## config.mk

```make
export PLATFORM = asap7
export DESIGN_NAME = pipeline_control_unit
export DESIGN_NICKNAME = d
export VERILOG_FILES = /design/src/rtl/riscv_ctrl_pkg.sv /design/src/rtl/hazard_forward_unit.sv /design/src/rtl/pipeline_control_unit.sv
export SDC_FILE = /design/constraint.sdc
export NUM_CORES = 1
export LEC_CHECK = 0
export BUFFER_PORTS_ARGS = -buffer_cell BUFx2_ASAP7_75t_R
export CAP_MARGIN = 20
export CORE_MARGIN = 1
export CORE_UTILIZATION = 54
export CORNER = WC
export DETAILED_ROUTE_END_ITERATION = 10
export PLACE_DENSITY = 0.9
export SYNTH_ARGS = -nofsm -noshare
export SYNTH_HDL_FRONTEND = slang
export SYNTH_SLANG_ARGS = --single-unit
```

## constraint.sdc

```tcl
# times in ps, capacitances in fF
create_clock -name clk -period 1265 [get_ports clk]
set_clock_uncertainty 20 [all_clocks]
set_input_delay 0 -clock clk [delete_from_list [all_inputs] [get_ports clk]]
set_output_delay 0 -clock clk [all_outputs]
set_load 1 [all_outputs]
```

## src/rtl/riscv_ctrl_pkg.sv

```systemverilog
// Shared control-word types and constants for the RV32I pipeline control path.
// The decoder and the pipeline control unit both import this package.
package riscv_ctrl_pkg;

   localparam int REG_AW_DEF = 5;
   localparam int CTRL_W_DEF = 12;

   // Field order matches the decoder's packed control word, MSB first.
   typedef struct packed {
      logic       branch;
      logic       mem_read;
      logic       mem_to_reg;
      logic [2:0] alu_op;
      logic       mem_write;
      logic       alu_src;
      logic       reg_write;
      logic [1:0] auipc_lui;
      logic       jump;
   } ctrl_t;

   localparam ctrl_t CTRL_NOP = '0;

   localparam logic [6:0] OPC_R     = 7'b0110011;
   localparam logic [6:0] OPC_I     = 7'b0010011;
   localparam logic [6:0] OPC_LOAD  = 7'b0000011;
   localparam logic [6:0] OPC_S     = 7'b0100011;
   localparam logic [6:0] OPC_B     = 7'b1100011;
   localparam logic [6:0] OPC_AUIPC = 7'b0010111;
   localparam logic [6:0] OPC_LUI   = 7'b0110111;
   localparam logic [6:0] OPC_JAL   = 7'b1101111;
   localparam logic [6:0] OPC_JALR  = 7'b1100111;

   localparam logic [2:0] ALUOP_ADD    = 3'b000;
   localparam logic [2:0] ALUOP_BRANCH = 3'b001;
   localparam logic [2:0] ALUOP_RTYPE  = 3'b010;
   localparam logic [2:0] ALUOP_ITYPE  = 3'b011;
   localparam logic [2:0] ALUOP_PASS   = 3'b100;

   typedef enum logic [1:0] {
      FWD_RF  = 2'b00,
      FWD_WB  = 2'b01,
      FWD_MEM = 2'b10
   } fwd_sel_t;

   function automatic logic redirects(input ctrl_t c, input logic zero);
      return c.jump | (c.branch & zero);
   endfunction

endpackage

```

## src/rtl/hazard_forward_unit.sv

```systemverilog
// Combinational hazard detection, branch/jump resolution and ALU operand
// forwarding selects, computed from the pipeline stage registers.
module hazard_forward_unit
   import riscv_ctrl_pkg::*;
#(
   parameter int REG_AW = 5
) (
   input  logic              ex_mem_read,
   input  logic              ex_branch,
   input  logic              ex_jump,
   input  logic              ex_zero,
   input  logic              mem_reg_write,
   input  logic              wb_reg_write,
   input  logic [REG_AW-1:0] ex_rd,
   input  logic [REG_AW-1:0] mem_rd,
   input  logic [REG_AW-1:0] wb_rd,
   input  logic [REG_AW-1:0] ex_rs1,
   input  logic [REG_AW-1:0] ex_rs2,
   input  logic              id_valid,
   input  logic [REG_AW-1:0] id_rs1,
   input  logic [REG_AW-1:0] id_rs2,
   output logic              load_use,
   output logic              pc_src,
   output fwd_sel_t          fwd_a,
   output fwd_sel_t          fwd_b
);

   logic [REG_AW-1:0] ex_rs [2];
   fwd_sel_t          fwd_sel [2];
   logic              mem_live;
   logic              wb_live;

   assign ex_rs[0] = ex_rs1;
   assign ex_rs[1] = ex_rs2;

   // x0 is hardwired zero, so a write to it is never a source of fresh data.
   assign mem_live = mem_reg_write & (mem_rd != '0);
   assign wb_live  = wb_reg_write  & (wb_rd  != '0);

   always_comb begin
      load_use = 1'b0;
      if (ex_mem_read && (ex_rd != '0) && id_valid &&
          ((ex_rd == id_rs1) || (ex_rd == id_rs2))) begin
         load_use = 1'b1;
      end
   end

   assign pc_src = ex_jump | (ex_branch & ex_zero);

   generate
      for (genvar gi = 0; gi < 2; gi++) begin : g_fwd
         always_comb begin
            fwd_sel[gi] = FWD_RF;
            if (mem_live && (mem_rd == ex_rs[gi])) begin
               fwd_sel[gi] = FWD_MEM;
            end else if (wb_live && (wb_rd == ex_rs[gi])) begin
               fwd_sel[gi] = FWD_WB;
            end
         end
      end
   endgenerate

   assign fwd_a = fwd_sel[0];
   assign fwd_b = fwd_sel[1];

endmodule

```

## src/rtl/pipeline_control_unit.sv

```systemverilog
// Carries decoder control and rd through ID/EX, EX/MEM and MEM/WB and drives
// stall, flush, PC-select and forwarding controls for the datapath.
module pipeline_control_unit
   import riscv_ctrl_pkg::*;
#(
   parameter int REG_AW = REG_AW_DEF,
   parameter int CTRL_W = CTRL_W_DEF
) (
   input  logic              clk,
   input  logic              rst,
   input  logic [CTRL_W-1:0] id_ctrl,
   input  logic              id_valid,
   input  logic [REG_AW-1:0] id_rs1,
   input  logic [REG_AW-1:0] id_rs2,
   input  logic [REG_AW-1:0] id_rd,
   input  logic              ex_zero,
   output logic [CTRL_W-1:0] ex_ctrl,
   output logic [CTRL_W-1:0] mem_ctrl,
   output logic [CTRL_W-1:0] wb_ctrl,
   output logic [REG_AW-1:0] ex_rd,
   output logic [REG_AW-1:0] mem_rd,
   output logic [REG_AW-1:0] wb_rd,
   output logic              pc_write,
   output logic              ifid_write,
   output logic              ifid_flush,
   output logic              pc_src,
   output logic [1:0]        fwd_a,
   output logic [1:0]        fwd_b
);

   typedef struct packed {
      ctrl_t             ctrl;
      logic [REG_AW-1:0] rd;
      logic [REG_AW-1:0] rs1;
      logic [REG_AW-1:0] rs2;
   } ex_stage_t;

   typedef struct packed {
      ctrl_t             ctrl;
      logic [REG_AW-1:0] rd;
   } late_stage_t;

   ex_stage_t   ex_reg, ex_next;
   late_stage_t mem_reg, wb_reg;

   logic     load_use;
   logic     redirect;
   logic     bubble;
   fwd_sel_t fwd_a_sel, fwd_b_sel;

   hazard_forward_unit #(
      .REG_AW (REG_AW)
   ) u_hazard (
      .ex_mem_read   (ex_reg.ctrl.mem_read),
      .ex_branch     (ex_reg.ctrl.branch),
      .ex_jump       (ex_reg.ctrl.jump),
      .ex_zero       (ex_zero),
      .mem_reg_write (mem_reg.ctrl.reg_write),
      .wb_reg_write  (wb_reg.ctrl.reg_write),
      .ex_rd         (ex_reg.rd),
      .mem_rd        (mem_reg.rd),
      .wb_rd         (wb_reg.rd),
      .ex_rs1        (ex_reg.rs1),
      .ex_rs2        (ex_reg.rs2),
      .id_valid      (id_valid),
      .id_rs1        (id_rs1),
      .id_rs2        (id_rs2),
      .load_use      (load_use),
      .pc_src        (redirect),
      .fwd_a         (fwd_a_sel),
      .fwd_b         (fwd_b_sel)
   );

   // A taken redirect squashes the ID instruction, so it overrides the stall.
   assign bubble = load_use | redirect | ~id_valid;

   always_comb begin
      ex_next = '0;
      if (!bubble) begin
         ex_next.ctrl = ctrl_t'(id_ctrl);
         ex_next.rd   = id_rd;
         ex_next.rs1  = id_rs1;
         ex_next.rs2  = id_rs2;
      end
   end

   always_ff @(posedge clk or posedge rst) begin
      if (rst) begin
         ex_reg  <= '0;
         mem_reg <= '0;
         wb_reg  <= '0;
      end else begin
         ex_reg       <= ex_next;
         mem_reg.ctrl <= ex_reg.ctrl;
         mem_reg.rd   <= ex_reg.rd;
         wb_reg       <= mem_reg;
      end
   end

   assign ex_ctrl    = ex_reg.ctrl;
   assign mem_ctrl   = mem_reg.ctrl;
   assign wb_ctrl    = wb_reg.ctrl;
   assign ex_rd      = ex_reg.rd;
   assign mem_rd     = mem_reg.rd;
   assign wb_rd      = wb_reg.rd;
   assign pc_src     = redirect;
   assign ifid_flush = redirect;
   assign pc_write   = ~(load_use & ~redirect);
   assign ifid_write = ~(load_use & ~redirect);
   assign fwd_a      = fwd_a_sel;
   assign fwd_b      = fwd_b_sel;

endmodule

```

# == Word-level counts from Yosys, hierarchy flattened ==
# Index checks and enable logic that the tools add are counted.
# W data, S select, Z words.
# classes
n_eq_ne,6
mux,6
bitwise,10
reduce_logical,11
# ops
op,count
$eq A5 B5 Y1,6
$mux W27,1
$reduce_bool A5 Y1,3
$logic_and A1 B1 Y1,7
$and A1 B1 Y1,4
$mux W2,2
$mux W1,3
$not A1 Y1,3
$or A1 B1 Y1,3
$logic_or A1 B1 Y1,1
# totals
regBits,61
inputBits,31
output_inout_bits,59
elab_cells,65

# == Depth between registers and ports, before layout ==
# Gate-level depths: netlist of the first run.
# logic_depth
ltp_word,8
depth_mapped,8
ltp_nobuf,4

# == Cells and area by module ==
# Synthesis of the first run repeated with hierarchy kept, for this count alone.
# unflattened
hier_cells,226
hier_area_um2,37.981
# by_module_without_submodules
module,n_inst,cells_per_inst,area_each_um2,seq_area_each_um2
pipeline_control_unit,1,178,30.749,23.124
hazard_forward_unit,1,48,7.232,0.000

# == Least setup slack after synthesis of the first run ==
# No wires, ideal clock.
# synth_timing
path_kind,register -> output
startpoint,register ex_reg (netlist bit ex_rd[4])
endpoint,output pc_write
arrival_time_ps,397.9
t_required_ps,1245.0
slack_ps,847.1
stages_incl_launch_ff,8
n_path_buf,3
path_cell_list,DFFASRHQNx1 > XNOR2x2 > OR5x1 > AO21x1 > BUFx6f > BUFx12f > OR2x6 > BUFx2
# synth_via
elab_chain_cells,7
word_cells_on_any_way,10
cone_classes,2 x eq/ne; 1 x mux; 2 x bitwise; 5 x reduce/logical
# synth_rtl
item,line,source
from (decl),pipeline_control_unit.sv:43,"ex_stage_t ex_reg, ex_next;"
from (signal assigned),pipeline_control_unit.sv:93,ex_reg <= ex_next;
$reduce_bool A5 Y1,hazard_forward_unit.sv:42,if (ex_mem_read && (ex_rd != '0) && id_valid &&
$logic_and A1 B1 Y1 (2 in series),hazard_forward_unit.sv:42,
$logic_and A1 B1 Y1 (*),hazard_forward_unit.sv:42,
$mux W1 (*),hazard_forward_unit.sv:42,
$and A1 B1 Y1 (*),--,
$not A1 Y1 (*),--,
to (decl),pipeline_control_unit.sv:23,"output logic pc_write,"
# Mark *: on every way between the ends. The rest lies on a longest branch, timed or not.

# == Worst setup path in the final report of the first run ==
# layout_timing
startpoint,register ex_reg (netlist bit ex_rd[4])
endpoint,output ifid_write
# layout_via
elab_chain_cells,7
word_cells_on_any_way,10
cone_classes,2 x eq/ne; 1 x mux; 2 x bitwise; 5 x reduce/logical
# layout_rtl
item,line,source
$reduce_bool A5 Y1,hazard_forward_unit.sv:42,
$logic_and A1 B1 Y1 (2 in series),hazard_forward_unit.sv:42,
$logic_and A1 B1 Y1 (*),hazard_forward_unit.sv:42,
$mux W1 (*),hazard_forward_unit.sv:42,
$and A1 B1 Y1 (*),pipeline_control_unit.sv:109,assign ifid_write = ~(load_use & ~redirect);
$not A1 Y1 (*),pipeline_control_unit.sv:109,
to (decl),pipeline_control_unit.sv:24,"output logic ifid_write,"
# Marked as above.

==> results of run 1 <==
[cells by family (layout without fill, tap and decap cells)]
| logic type | Yosys count | in the layout |
|---|---|---|
| buffers and inverters | 84 | 286 |
| other | 1 | 61 |
| AND/OR/NAND/NOR | 45 | 45 |
| flip-flops | 61 | 61 |
| AO/OA/AOI/OAI | 3 | 3 |
| XOR/XNOR | 30 | 30 |
[layout by cell type (no fill, tap or decap)]
cell         instances
BUFx2              223
DFFASRHQNx1         61
TIEHIx1             61
INVx1               53
XNOR2x2             22
AND4x2              19
AND4x1              10
XOR2x2               8
OR5x1                4
AND5x1               3
AOI21x1              2
OR3x1                2
AND2x2               2
INVx3                2
INVx4                2
BUFx8                2
BUFx6f               2
NOR2x1               1
AND3x1               1
NAND2x1              1
NOR3x1               1
AO21x1               1
OR2x6                1
INVx5                1
BUFx10               1
[worst max-delay path by stage]
stage                         from         end  slack [ps]
after floorplan           ex_rd[4]    pc_write         847
after global placement    ex_rd[4]    pc_write         818
after detailed placement  ex_rd[1]  ifid_write         810
after CTS                 ex_rd[1]  ifid_write         700
after global routing      ex_rd[4]  ifid_write         669
final                     ex_rd[4]  ifid_write         681
[stage by stage]
| stage | power, µW | std cells | hold WS, ps |
|---|---|---|---|
| 2_1_floorplan | 47.42 | 284 | -18.94 |
| 3_3_place_gp | 51.38 | 404 | 8.924 |
| 3_5_place_dp | 51.73 | 404 | 9.495 |
| 4_1_cts | 85.32 | 521 | -22.57 |
| 5_1_grt | 90.14 | 546 | 0.1150 |
| 6_report | 87.92 | 546 | 7.037 |
[power by group]
part,internal (µW),switching [µW]
clock network,13.7,17.1
logic,12.5,9.09
registers,33.1,1.98
total,59.2,28.1
[cell type report]
cell class                 instances  share of cell area (%)
clock buffer                      12                   2.104
clock inverter                     4                  0.6084
inverter                          54                   4.157
multi-input combinational         78                   17.62
sequential                        61                   40.20
tap                               60                   3.042
tie                               61                   4.639
timing repair buffer             216                   27.63
[metal layers]
metal	routed length [µm]	vias up
M6	0	0
M4	104	78
M7	0	-
M1	-	1129
M2	277	1618
M3	529	281
M5	64	0
[cells in the mapped netlist]
cell,number
OR2x6,1
AND4x1,10
BUFx2,27
AND4x2,19
INVx1,54
NOR2x1,1
NAND2x1,1
OR5x1,4
AND5x1,3
AO21x1,1
XOR2x2,8
XNOR2x2,22
BUFx6f,2
OR3x1,2
AOI21x1,2
DFFASRHQNx1,61
AND2x2,2
AND3x1,1
BUFx12f,1
TIEHIx1,1
NOR3x1,1
[worst max-delay path, delay by kind of cell, from the launching register on]
family | cells | cell delay, ps
simple gates | 2 | 137
flops | 1 | 118
buf+inv | 2 | 108
xor+xnor | 1 | 67
compound gates | 1 | 36
==> summary.txt, run 1 <==
Place
  – Placed Area: 46.63 µm²
  – Final GP Congestion: roughly 0.53
  – HPWL Detailed: around 530 µm
  – PortBufs: 89
  – Dpl ws: between 800 and 900 ps

Clock tree
  – Post-CTS Resized: 0
  – CTS root buf: BUFx2
  – Post-CTS Hold Fix Bufs: 101
  – H-Tree Level Count: 3
  – Postcts setup bufs: 0
  – TritonCTS clock tree: done
  – TritonCTS Buffers: 9
  – Worst-Skew Late Latency: between 90 and 100 ps
  – Clk buf depth: 2
  – Clock sink count: 61
  – CTS clk-pin slew, worst paths: slightly above 50 ps

STA
  – Final period utilization: approximately 46%
  – RSZ-0062 raised after global routing: no
  – Slew @ Worst Pin: 191.3 ps
  – Min Clock Period, post-route: 584.2 ps
  – Final Setup Violations: 0
  – Final setup margin: 680.8 ps
  – Setup TNS Final: 0 ps
  – Count of final max-slew check failures: 0
  – Max_slew headroom: 40.23%
  – Final Hold Fails: 0
  – Max Clk Rate: 1712 MHz

Min path
  – Hold WC Path Type: input port to flip-flop
  – Worst hold stages: 6
  – Min-Delay Endpoint: ex_ctrl[7]
  – Hold_sp: id_ctrl[7]

Floorplan
  – # rows: 30
  – I/O pin cnt: 90
  – Starting Density: 56.32%
  – Die W: 10.41 µm
  – Die area: roughly 110 µm²
  – Die height: around 10 µm
  – Core Area: 67.80 µm²

Yosys
  – Simple-Gate Fraction of Synth Area: approximately an eighth
  – Distinct cells, synth: 21
  – Biggest area consumer among synthesized cells: DFFASRHQNx1
  – Area contributors post-synth: DFFASRHQNx1 61%, XNOR2x2 9.2%, INVx1 6.2%, AND4x2 5.8%, BUFx2 5.2%
  – Complex-gate fraction of the synthesized area: 0.8400%
  – Post-synth top area share: 60.56%
  – #FFs+latches synth: 61
  – Mean area per synthesized cell: 0.1705 µm²
  – Largest family of logic cells by synthesized area: simple AND/OR/NAND/NOR gates
  – Post-synthesis cell count: about 220
  – XOR/XNOR Fraction of Synth Area: 12.60%
  – Seq/Total Area, Yosys: 60.56%
  – Cell Area, Synth: 38.19 µm²
  – Synth warnings: 1
  – Adder-cell share of the synthesized area: 0%

Finish
  – Nets: just over 500
  – Post-route core utilization: ~85%
  – Storage element area: between 20 and 25 µm²
  – Multi-input logic area: 10.13 µm²
  – Total of fill cells in the finished design: 265
  – Fin area: ~58 µm²
  – Share of post-route cells with drive strength above 1: about three fifths
  – Synth-to-layout area growth: 50.63%
  – # diodes: 0

Power and ir drop
  – Worst VDD drop: 0.5275 mV
  – Pwr/cell area: between 1500 and 2000 nW/µm²
  – Cell leakage power: between 0.5 and 0.6 µW

GRT
  – Largest net degree at the start of global routing: 42
  – First-pass GRT wire length: 1346 µm
  – GR M4 Demand/Resource: 2.476%
  – Grt M3 use: 22.76%
  – Gr busiest metal: M3
  – Total grt overflow: 0
  – Vias in the first global route: 2,876
  – Tot GR Track Use: 9.969%
  – M2 Track Usage GR: 17.42%

Setup path
  – Setup crit start kind: flip-flop
  – R2R setup slack: around 760 ps
  – Critical path's slowest cell: DFFASRHQNx1
  – Setup CP Type: flip-flop to output port
  – Worst Setup End Kind: output port
  – Worst EP required: 1245 ps
  – CP max stage delay: 118 ps
  – Critical path arrival: 564 ps
  – R2r startpoint: ex_rd[4]
  – CP cell instances: XNOR2x2 > OR5x1 > AO21x1 > BUFx2 > OR2x6 > BUFx2
  – Cell mode on critical path: BUFx2
  – Crit-path max FO: 28
  – Worst R2R Path Depth: 7
  – RR Endpoint: ex_rd[0]

Detailed routing
  – Avg Vias per Cell: ~5.7
  – Post-route DRC: 0
  – Drt first pass iters: 4
  – Post-route ant nets: 0
  – Final WL: slightly below 1000 µm
  – Drt initial violations: 75
  – Via count: 3,106
  – WL per Instance: 1.786 µm

Run
  – Total of max-cap violations: 0

Outcome
  – Status: finished, final reports clean
No activity file was read; power rests on OpenSTA's default activity.
==> run 2, diff against run 1 <==
--- a/config.mk
+++ b/config.mk
@@ -8,10 +8,10 @@
 export BUFFER_PORTS_ARGS = -buffer_cell BUFx2_ASAP7_75t_R
 export CAP_MARGIN = 20
 export CORE_MARGIN = 1
-export CORE_UTILIZATION = 54
+export CORE_UTILIZATION = 47
 export CORNER = WC
 export DETAILED_ROUTE_END_ITERATION = 10
-export PLACE_DENSITY = 0.9
+export PLACE_DENSITY = 0.84
 export SYNTH_ARGS = -nofsm -noshare
 export SYNTH_HDL_FRONTEND = slang
 export SYNTH_SLANG_ARGS = --single-unit
==> constraint.sdc (replaced) <==
# times in ps, capacitances in fF
create_clock -name clk -period 500 [get_ports clk]
set_clock_uncertainty 20 [all_clocks]
set_input_delay 0 -clock clk [delete_from_list [all_inputs] [get_ports clk]]
set_output_delay 0 -clock clk [all_outputs]
set_load 1 [all_outputs]
==> run 2 against run 1 <==
  * Cell count rose by 0.73%
  * Register-to-register slack got worse by 740 ps
  * Die area rose by 12%
  * Sequential share of layout area down 0.071 points
  * First-iteration DRC count down 49%
  * Sequential power rose to 2.5 times the previous value
  * Count of clock-buffer cells in the layout is 1 higher
  * Non-clock buffer count decreased by 2
  * Global-route usage shrank 1.7 points
  * Clock power increased to 2.7 times the previous value
  * Critical path depth rose by 2
  * Critical path type is now flip-flop to flip-flop
  * Core utilization down 13 points
==> summary.txt, run 2 (synthesis gave the netlist of run 1 again) <==
Finish
  – Nets: 510 (-0.39%)
  – Share of post-route cells with drive strength above 1: 58.68% (about the same)
  – # diodes: 0 (unchanged)
  – Synth-to-layout area growth: 50.90%
  – Most frequent cells in the layout: 220 x BUFx2, 61 x DFFASRHQNx1, 61 x TIEHIx1, 53 x INVx1, 22 x XNOR2x2
  – Leading cell type in the layout, fill and taps excluded: BUFx2

Floorplan
  – Core Area: 79.87 µm² (+18%)
  – Die area: 121.3 µm² (+12%)
  – Die height: 11.01 µm (+5.8%)
  – # rows: 33 (+10%)
  – Starting Density: 47.81% (-8.5 points)
  – I/O pin cnt: 90 (unchanged)
  – Die W: 11.01 µm (+5.8%)

STA
  – Final period utilization: 97.01%
  – WHS: 5.484 ps (-1.553 ps)
  – Count of final max-slew check failures: 0 (unchanged)
  – Min Clock Period, post-route: 485.1 ps
  – Max Clk Rate: 2062 MHz
  – Slew @ Worst Pin: 212.3 ps (+21.07 ps)
  – Setup TNS Final: 0 ps (unchanged)
  – Max_slew headroom: 33.64% (-6.6 points)
  – Final Hold Fails: 0 (unchanged)
  – Final Setup Violations: 0 (unchanged)

Setup path
  – Worst R2R Path Depth: 8 (+1)
  – Worst EP required: 546 ps (-699 ps)
  – CP cell instances: BUFx2 > AND5x1 > OR3x1 > AO21x2 > BUFx3 > BUFx3 > AND4x2 > BUFx2
  – CP max stage delay: 109 ps (-10 ps)
  – Worst Setup End Kind: flip-flop
  – R2R setup slack: 15 ps (-741 ps)
  – Setup CP Type: flip-flop to flip-flop
  – Critical path's slowest cell: DFFASRHQNx1
  – RR Endpoint: ex_ctrl[5]
  – R2r startpoint: ex_rd[1]
  – Crit-path max FO: 10 (-64%)
  – Critical path arrival: 531 ps (-33 ps)
  – Setup crit start kind: flip-flop

Outcome
  – Status: finished, final reports clean

Detailed routing
  – M3 WL: 442 µm (-16%)
  – Post-route ant nets: 0 (unchanged)
  – Via count: 2,870 (-7.6%)
  – WL per Instance: 1.469 µm (-18%)
  – Final WL: 808 µm (-17%)
  – WL M2: 249 µm (-10%)
  – M4 WL post-DR: 67 µm (-36%)
  – Drt first pass iters: 4 (unchanged)
  – Post-route DRC: 0 (unchanged)
  – Top sig layer: M5
  – Avg Vias per Cell: 5.218 (-8.3%)
  – Drt initial violations: 38 (-49%)

GRT
  – Tot GR Track Use: 8.281% (-1.7 points)
  – Total grt overflow: 0 (unchanged)
  – Largest net degree at the start of global routing: 49 (+17%)
  – Vias in the first global route: 2,807 (-2.4%)
  – First-pass GRT wire length: 1274 µm (-5.3%)

Clock tree
  – Worst-Skew Late Latency: 94 ps (about the same)
  – Clk buf depth: 2 (unchanged)
  – TritonCTS Buffers: 9 (unchanged)
  – TritonCTS clock tree: done
  – CTS clk-pin slew, worst paths: 52 ps (about the same)
  – H-Tree Level Count: 3 (unchanged)
  – CTS root buf: BUFx2
  – Clock sink count: 61 (unchanged)

Power and ir drop
  – Switch share: 30.31% (-1.7 points)
  – Comb pwr share: 23.5% (-1.5 points)
  – Cell leakage power: 0.5733 µW (+0.43%)
  – Pwr/cell area: 3904 nW/µm² (+160%)
  – Worst VDD drop: 1.110 mV (+110%)
  – Clk pwr share: 37.1% (+2.1 points)
  – Reg power frac: 39.3% (-0.7 points)
  – Pint: 156.2 µW (+160%)
  – Sw power: 68.19 µW (+140%)

Min path
  – Hold_sp: id_ctrl[9]
  – Worst hold stages: 6 (unchanged)
  – Min-Delay Endpoint: ex_ctrl[9]
  – Hold WC Path Type: input port to flip-flop

Run
  – Total of max-cap violations: 0 (unchanged)

Place
  – PortBufs: 89 (unchanged)
  – HPWL Detailed: 532 µm (+0.45%)
  – Final GP Congestion: 0.5269 (-1.1%)
## run 2: cell types whose count changed in the layout (fill, tap and decap cells not counted)
cell    change
INVx4       -1
BUFx10      +2
BUFx3       +3
AO21x1      -1
BUFx6f      -2
AO21x2      +1
INVx6       +1
BUFx8       -1
BUFx2       -3
INVx5       -1
## run 2: metrics by stage
step | util (%) | power [µW] | std cells | worst slack, ps | cell area (µm²)
after floorplan | - | 119.5 | 284 | 82.15 | 40.81
after global placement | 58.98 | 129.7 | 414 | 69.52 | 47.11
after global routing | 72.14 | 232.1 | 550 | -1.267 | 57.62
after detailed placement | 58.98 | 130.5 | 414 | 61.95 | 47.11
after CTS | 70.55 | 223.0 | 533 | 7.735 | 56.35
final | 72.14 | 224.9 | 550 | 14.94 | 57.62
## run 2: power by group through the flow
| stage | logic, µW | registers [µW] | clock network, µW |
|---|---|---|---|
| after floorplan | 29.2 | 90.2 | 0 |
| after global placement | 39.0 | 90.7 | 0 |
| after detailed placement | 39.6 | 90.9 | 0 |
| after CTS | 50.4 | 88.4 | 84.3 |
| after global routing | 55.6 | 88.9 | 87.6 |
| final | 52.9 | 88.5 | 83.6 |
## run 2: layout make-up
| type | instances | area [µm²] |
|---|---|---|
| Clock inverter | 3 | 0.2770 |
| Sequential cell | 61 | 23.12 |
| Timing Repair Buffer | 214 | 15.64 |
| Fill cell | 366 | 22.25 |
| Tie cell | 61 | 2.668 |
| Multi-Input combinational cell | 78 | 10.15 |
| Tap cell | 66 | 1.925 |
| Inverter | 54 | 2.391 |
| Clock buffer | 13 | 1.443 |
## run 2: repair_timing
| item | 4_1_cts | 5_1_grt |
|---|---|---|
| endpoints found under the setup margin | 2 | 18 |
| hold buffers | 101 | 16 |
| pin swaps | 1 | 0 |
| endpoints found under the hold margin | 88 | 19 |
| setup buffers | 2 | 1 |
| gates resized for setup | 1 | 2 |
## run 2: worst max-delay path, delay by kind of cell, from the launching register on
kind	cells	cell delay [ps]
AND/OR/NAND/NOR	3	140
flip-flops	1	109
buffers and inverters	4	158
AO/OA/AOI/OAI	1	29
## run 2: how the worst max path moves through the flow
stage                     startpoint    endpoint  depth (start not counted)  slack (ps)
final                       ex_rd[1]  ex_ctrl[5]                          8          15
after global routing        ex_rd[4]    pc_write                          5          -1
after CTS                   ex_rd[1]   ex_reg[9]                          8           8
after detailed placement    ex_rd[1]   ex_reg[9]                          5          62
after global placement      ex_rd[3]   ex_reg[9]                          5          70
after floorplan             ex_rd[4]    pc_write                          7          82
## run 2: per-layer routing
metal  up-vias  global-route usage (%)
M6           0                       0
M5           0                   4.327
M4          67                   2.545
M7           -                       0
M1        1125                       -
M2        1479                   14.94
M3         199                   18.54
==> run 3, diff against run 2 <==
--- a/config.mk
+++ b/config.mk
@@ -10,6 +10,7 @@
 export CORE_MARGIN = 1
 export CORE_UTILIZATION = 47
 export CORNER = WC
+export CTS_BUF_LIST = BUFx16f_ASAP7_75t_R
 export DETAILED_ROUTE_END_ITERATION = 10
 export PLACE_DENSITY = 0.84
 export SYNTH_ARGS = -nofsm -noshare
==> run 3 against run 2 <==
  * Cell count down 7.1%
  * Sequential share of layout area up 0.85 points
  * Total power up 30%
  * Critical path type is now flip-flop to output port
  * Critical endpoint is now pc_write
==> summary.txt, run 3 (synthesis gave the netlist of run 1 again) <==
STA
  – RSZ-0062 raised after global routing: no
  – Slew @ Worst Pin: 269.3 ps (+56.93 ps)
  – Final Setup Violations: 0 (unchanged)
  – Count of final max-slew check failures: 0 (unchanged)
  – Setup TNS Final: 0 ps (unchanged)
  – Final period utilization: 93.58% (-3.4 points)
  – Max Clk Rate: 2137 MHz (+3.7%)
  – WHS: 4.355 ps (-1.128 ps)
  – Final setup margin: 32.08 ps (+17.14 ps)
  – Final Hold Fails: 0 (unchanged)
  – Max_slew headroom: 15.85% (-18 points)
  – Min Clock Period, post-route: 467.9 ps (-17.14 ps)

Place
  – PortBufs: 89 (unchanged)
  – Placed Area: 47.11 µm² (unchanged)
  – Final GP Congestion: 0.5269 (unchanged)
  – HPWL Detailed: 532 µm (unchanged)
  – Dpl ws: 61.95 ps (unchanged)

Power and ir drop
  – Pwr/cell area: 5167 nW/µm² (+32%)
  – Worst VDD drop: 3.172 mV (+190%)
  – Cell leakage power: 0.5737 µW (about the same)
  – Total power: 291.6 µW (+30%)

Run
  – Total of max-cap violations: 0 (unchanged)

Floorplan
  – Die area: 121.3 µm² (unchanged)
  – Core Area: 79.87 µm² (unchanged)
  – Starting Density: 47.81% (unchanged)
  – Die height: 11.01 µm (unchanged)
  – Die W: 11.01 µm (unchanged)
  – # rows: 33 (unchanged)
  – I/O pin cnt: 90 (unchanged)

Finish
  – Fin area: 56.42 µm² (-2.1%)
  – # diodes: 0 (unchanged)
  – Most frequent cells in the layout: 174 x BUFx2, 61 x DFFASRHQNx1, 61 x TIEHIx1, 53 x INVx1, 22 x XNOR2x2
  – Storage element area: 23.12 µm² (unchanged)
  – Nets: 471 (-7.6%)
  – Leading cell type in the layout, fill and taps excluded: BUFx2
  – Total of fill cells in the finished design: 365 (-0.27%)
  – Synth-to-layout area growth: 47.77%
  – Multi-input logic area: 10.15 µm² (unchanged)
  – Share of post-route cells with drive strength above 1: 55.06% (-3.6 points)

Setup path
  – Worst R2R Path Depth: 6 (-2)
  – Setup CP Type: flip-flop to output port
  – Worst Setup End Kind: output port
  – CP max stage delay: 104 ps (-4 ps)
  – Critical path arrival: 448 ps (-83 ps)
  – Worst EP required: 480 ps (-66 ps)
  – Critical path's slowest cell: DFFASRHQNx1
  – Crit-path max FO: 11 (+1)
  – Setup crit start kind: flip-flop
  – CP cell instances: XNOR2x2 > OR5x1 > AO21x2 > OR2x6 > BUFx2

Detailed routing
  – Drt initial violations: 81 (+110%)
  – Post-route DRC: 0 (unchanged)
  – Drt first pass iters: 3 (-1)
  – Avg Vias per Cell: 5.434 (+4.1%)
  – Final WL: 764 µm (-5.4%)
  – Post-route ant nets: 0 (unchanged)
  – Via count: 2,777 (-3.2%)
  – WL per Instance: 1.495 µm (+1.8%)

GRT
  – Total grt overflow: 0 (unchanged)
  – Largest net degree at the start of global routing: 62 (+27%)
  – First-pass GRT wire length: 1258 µm (-1.3%)
  – Vias in the first global route: 2,718 (-3.2%)
  – Tot GR Track Use: 8.183% (-0.099 points)

Min path
  – Hold WC Path Type: input port to flip-flop
  – Worst hold stages: 4 (-2)

Clock tree
  – Worst-Skew Late Latency: 63 ps (-31 ps)
  – Postcts setup bufs: 0 (-2)
  – CTS clk-pin slew, worst paths: 15 ps (-37 ps)
  – Clock sink count: 61 (unchanged)
  – CTS root buf: BUFx16f
  – TritonCTS Buffers: 9 (unchanged)
  – H-Tree Level Count: 3 (unchanged)
  – Clk buf depth: 2 (unchanged)
  – TritonCTS clock tree: done

Outcome
  – Status: finished, final reports clean
[run 3: worst paths after layout]
check | start | end | slack [ps]
hold / removal | id_rs2[2] | ex_reg[2] | 4
max in group asynchronous | rst | ex_ctrl[0] | 386
hold reg to reg | mem_ctrl[2] | wb_ctrl[2] | 49
setup reg to reg | ex_rd[1] | ex_reg[4] | 50
setup / recovery | ex_rd[1] | pc_write | 32
min in group asynchronous | rst | wb_ctrl[7] | 13
[run 3: routing by layer]
| layer | share of wire [%] | GRT usage [%] | up-vias | wire length [µm] |
|---|---|---|---|---|
| M3 | 54 | 17.93 | 206 | 410 |
| M1 | - | - | 1047 | - |
| M5 | 6.5 | 3.709 | 0 | 50 |
| M7 | 0 | 0 | - | 0 |
| M2 | 30 | 15.07 | 1461 | 230 |
| M6 | 0 | 0 | 0 | 0 |
| M4 | 9.6 | 3.239 | 63 | 73 |
[run 3: what timing repair did]
action | CTS | global route
endpoints found under the setup margin | 0 | 2
hold endpoints to repair | 88 | 0
hold buffers | 81 | 0
resized for setup | 0 | 1
[run 3: power breakdown]
| group | total, µW | internal, µW | leakage (µW) | switching (µW) |
|---|---|---|---|---|
| Combinational | 48.7 | 27.8 | 0.377 | 20.5 |
| Clock | 153 | 100 | 0.0711 | 52.6 |
| Sequential | 89.8 | 84.9 | 0.126 | 4.75 |
| Total | 292 | 213 | 0.574 | 77.9 |
[run 3: layout make-up]
cell class	instances	share of cell area [%]
tie	61	4.729
clock inverter	7	0.9044
timing repair buffer	175	22.64
multi-input combinational	78	17.98
clock buffer	9	5.116
tap	66	3.411
sequential	61	40.98
inverter	54	4.238
[run 3: per-stage QoR]
| step | instances | util, % |
|---|---|---|
| floorplan | 284 | - |
| CTS | 511 | 70.63 |
| global placement | 414 | 58.98 |
| finish | 511 | 70.65 |
| detailed placement | 414 | 58.98 |
| global route | 511 | 70.65 |
[run 3: critical path, delay by kind of cell (launching register included)]
kind | cells | cell delay (ps)
AND/OR/NAND/NOR | 2 | 121
XOR/XNOR | 1 | 66
flip-flops | 1 | 104
buffers and inverters | 1 | 31
AO/OA/AOI/OAI | 1 | 61
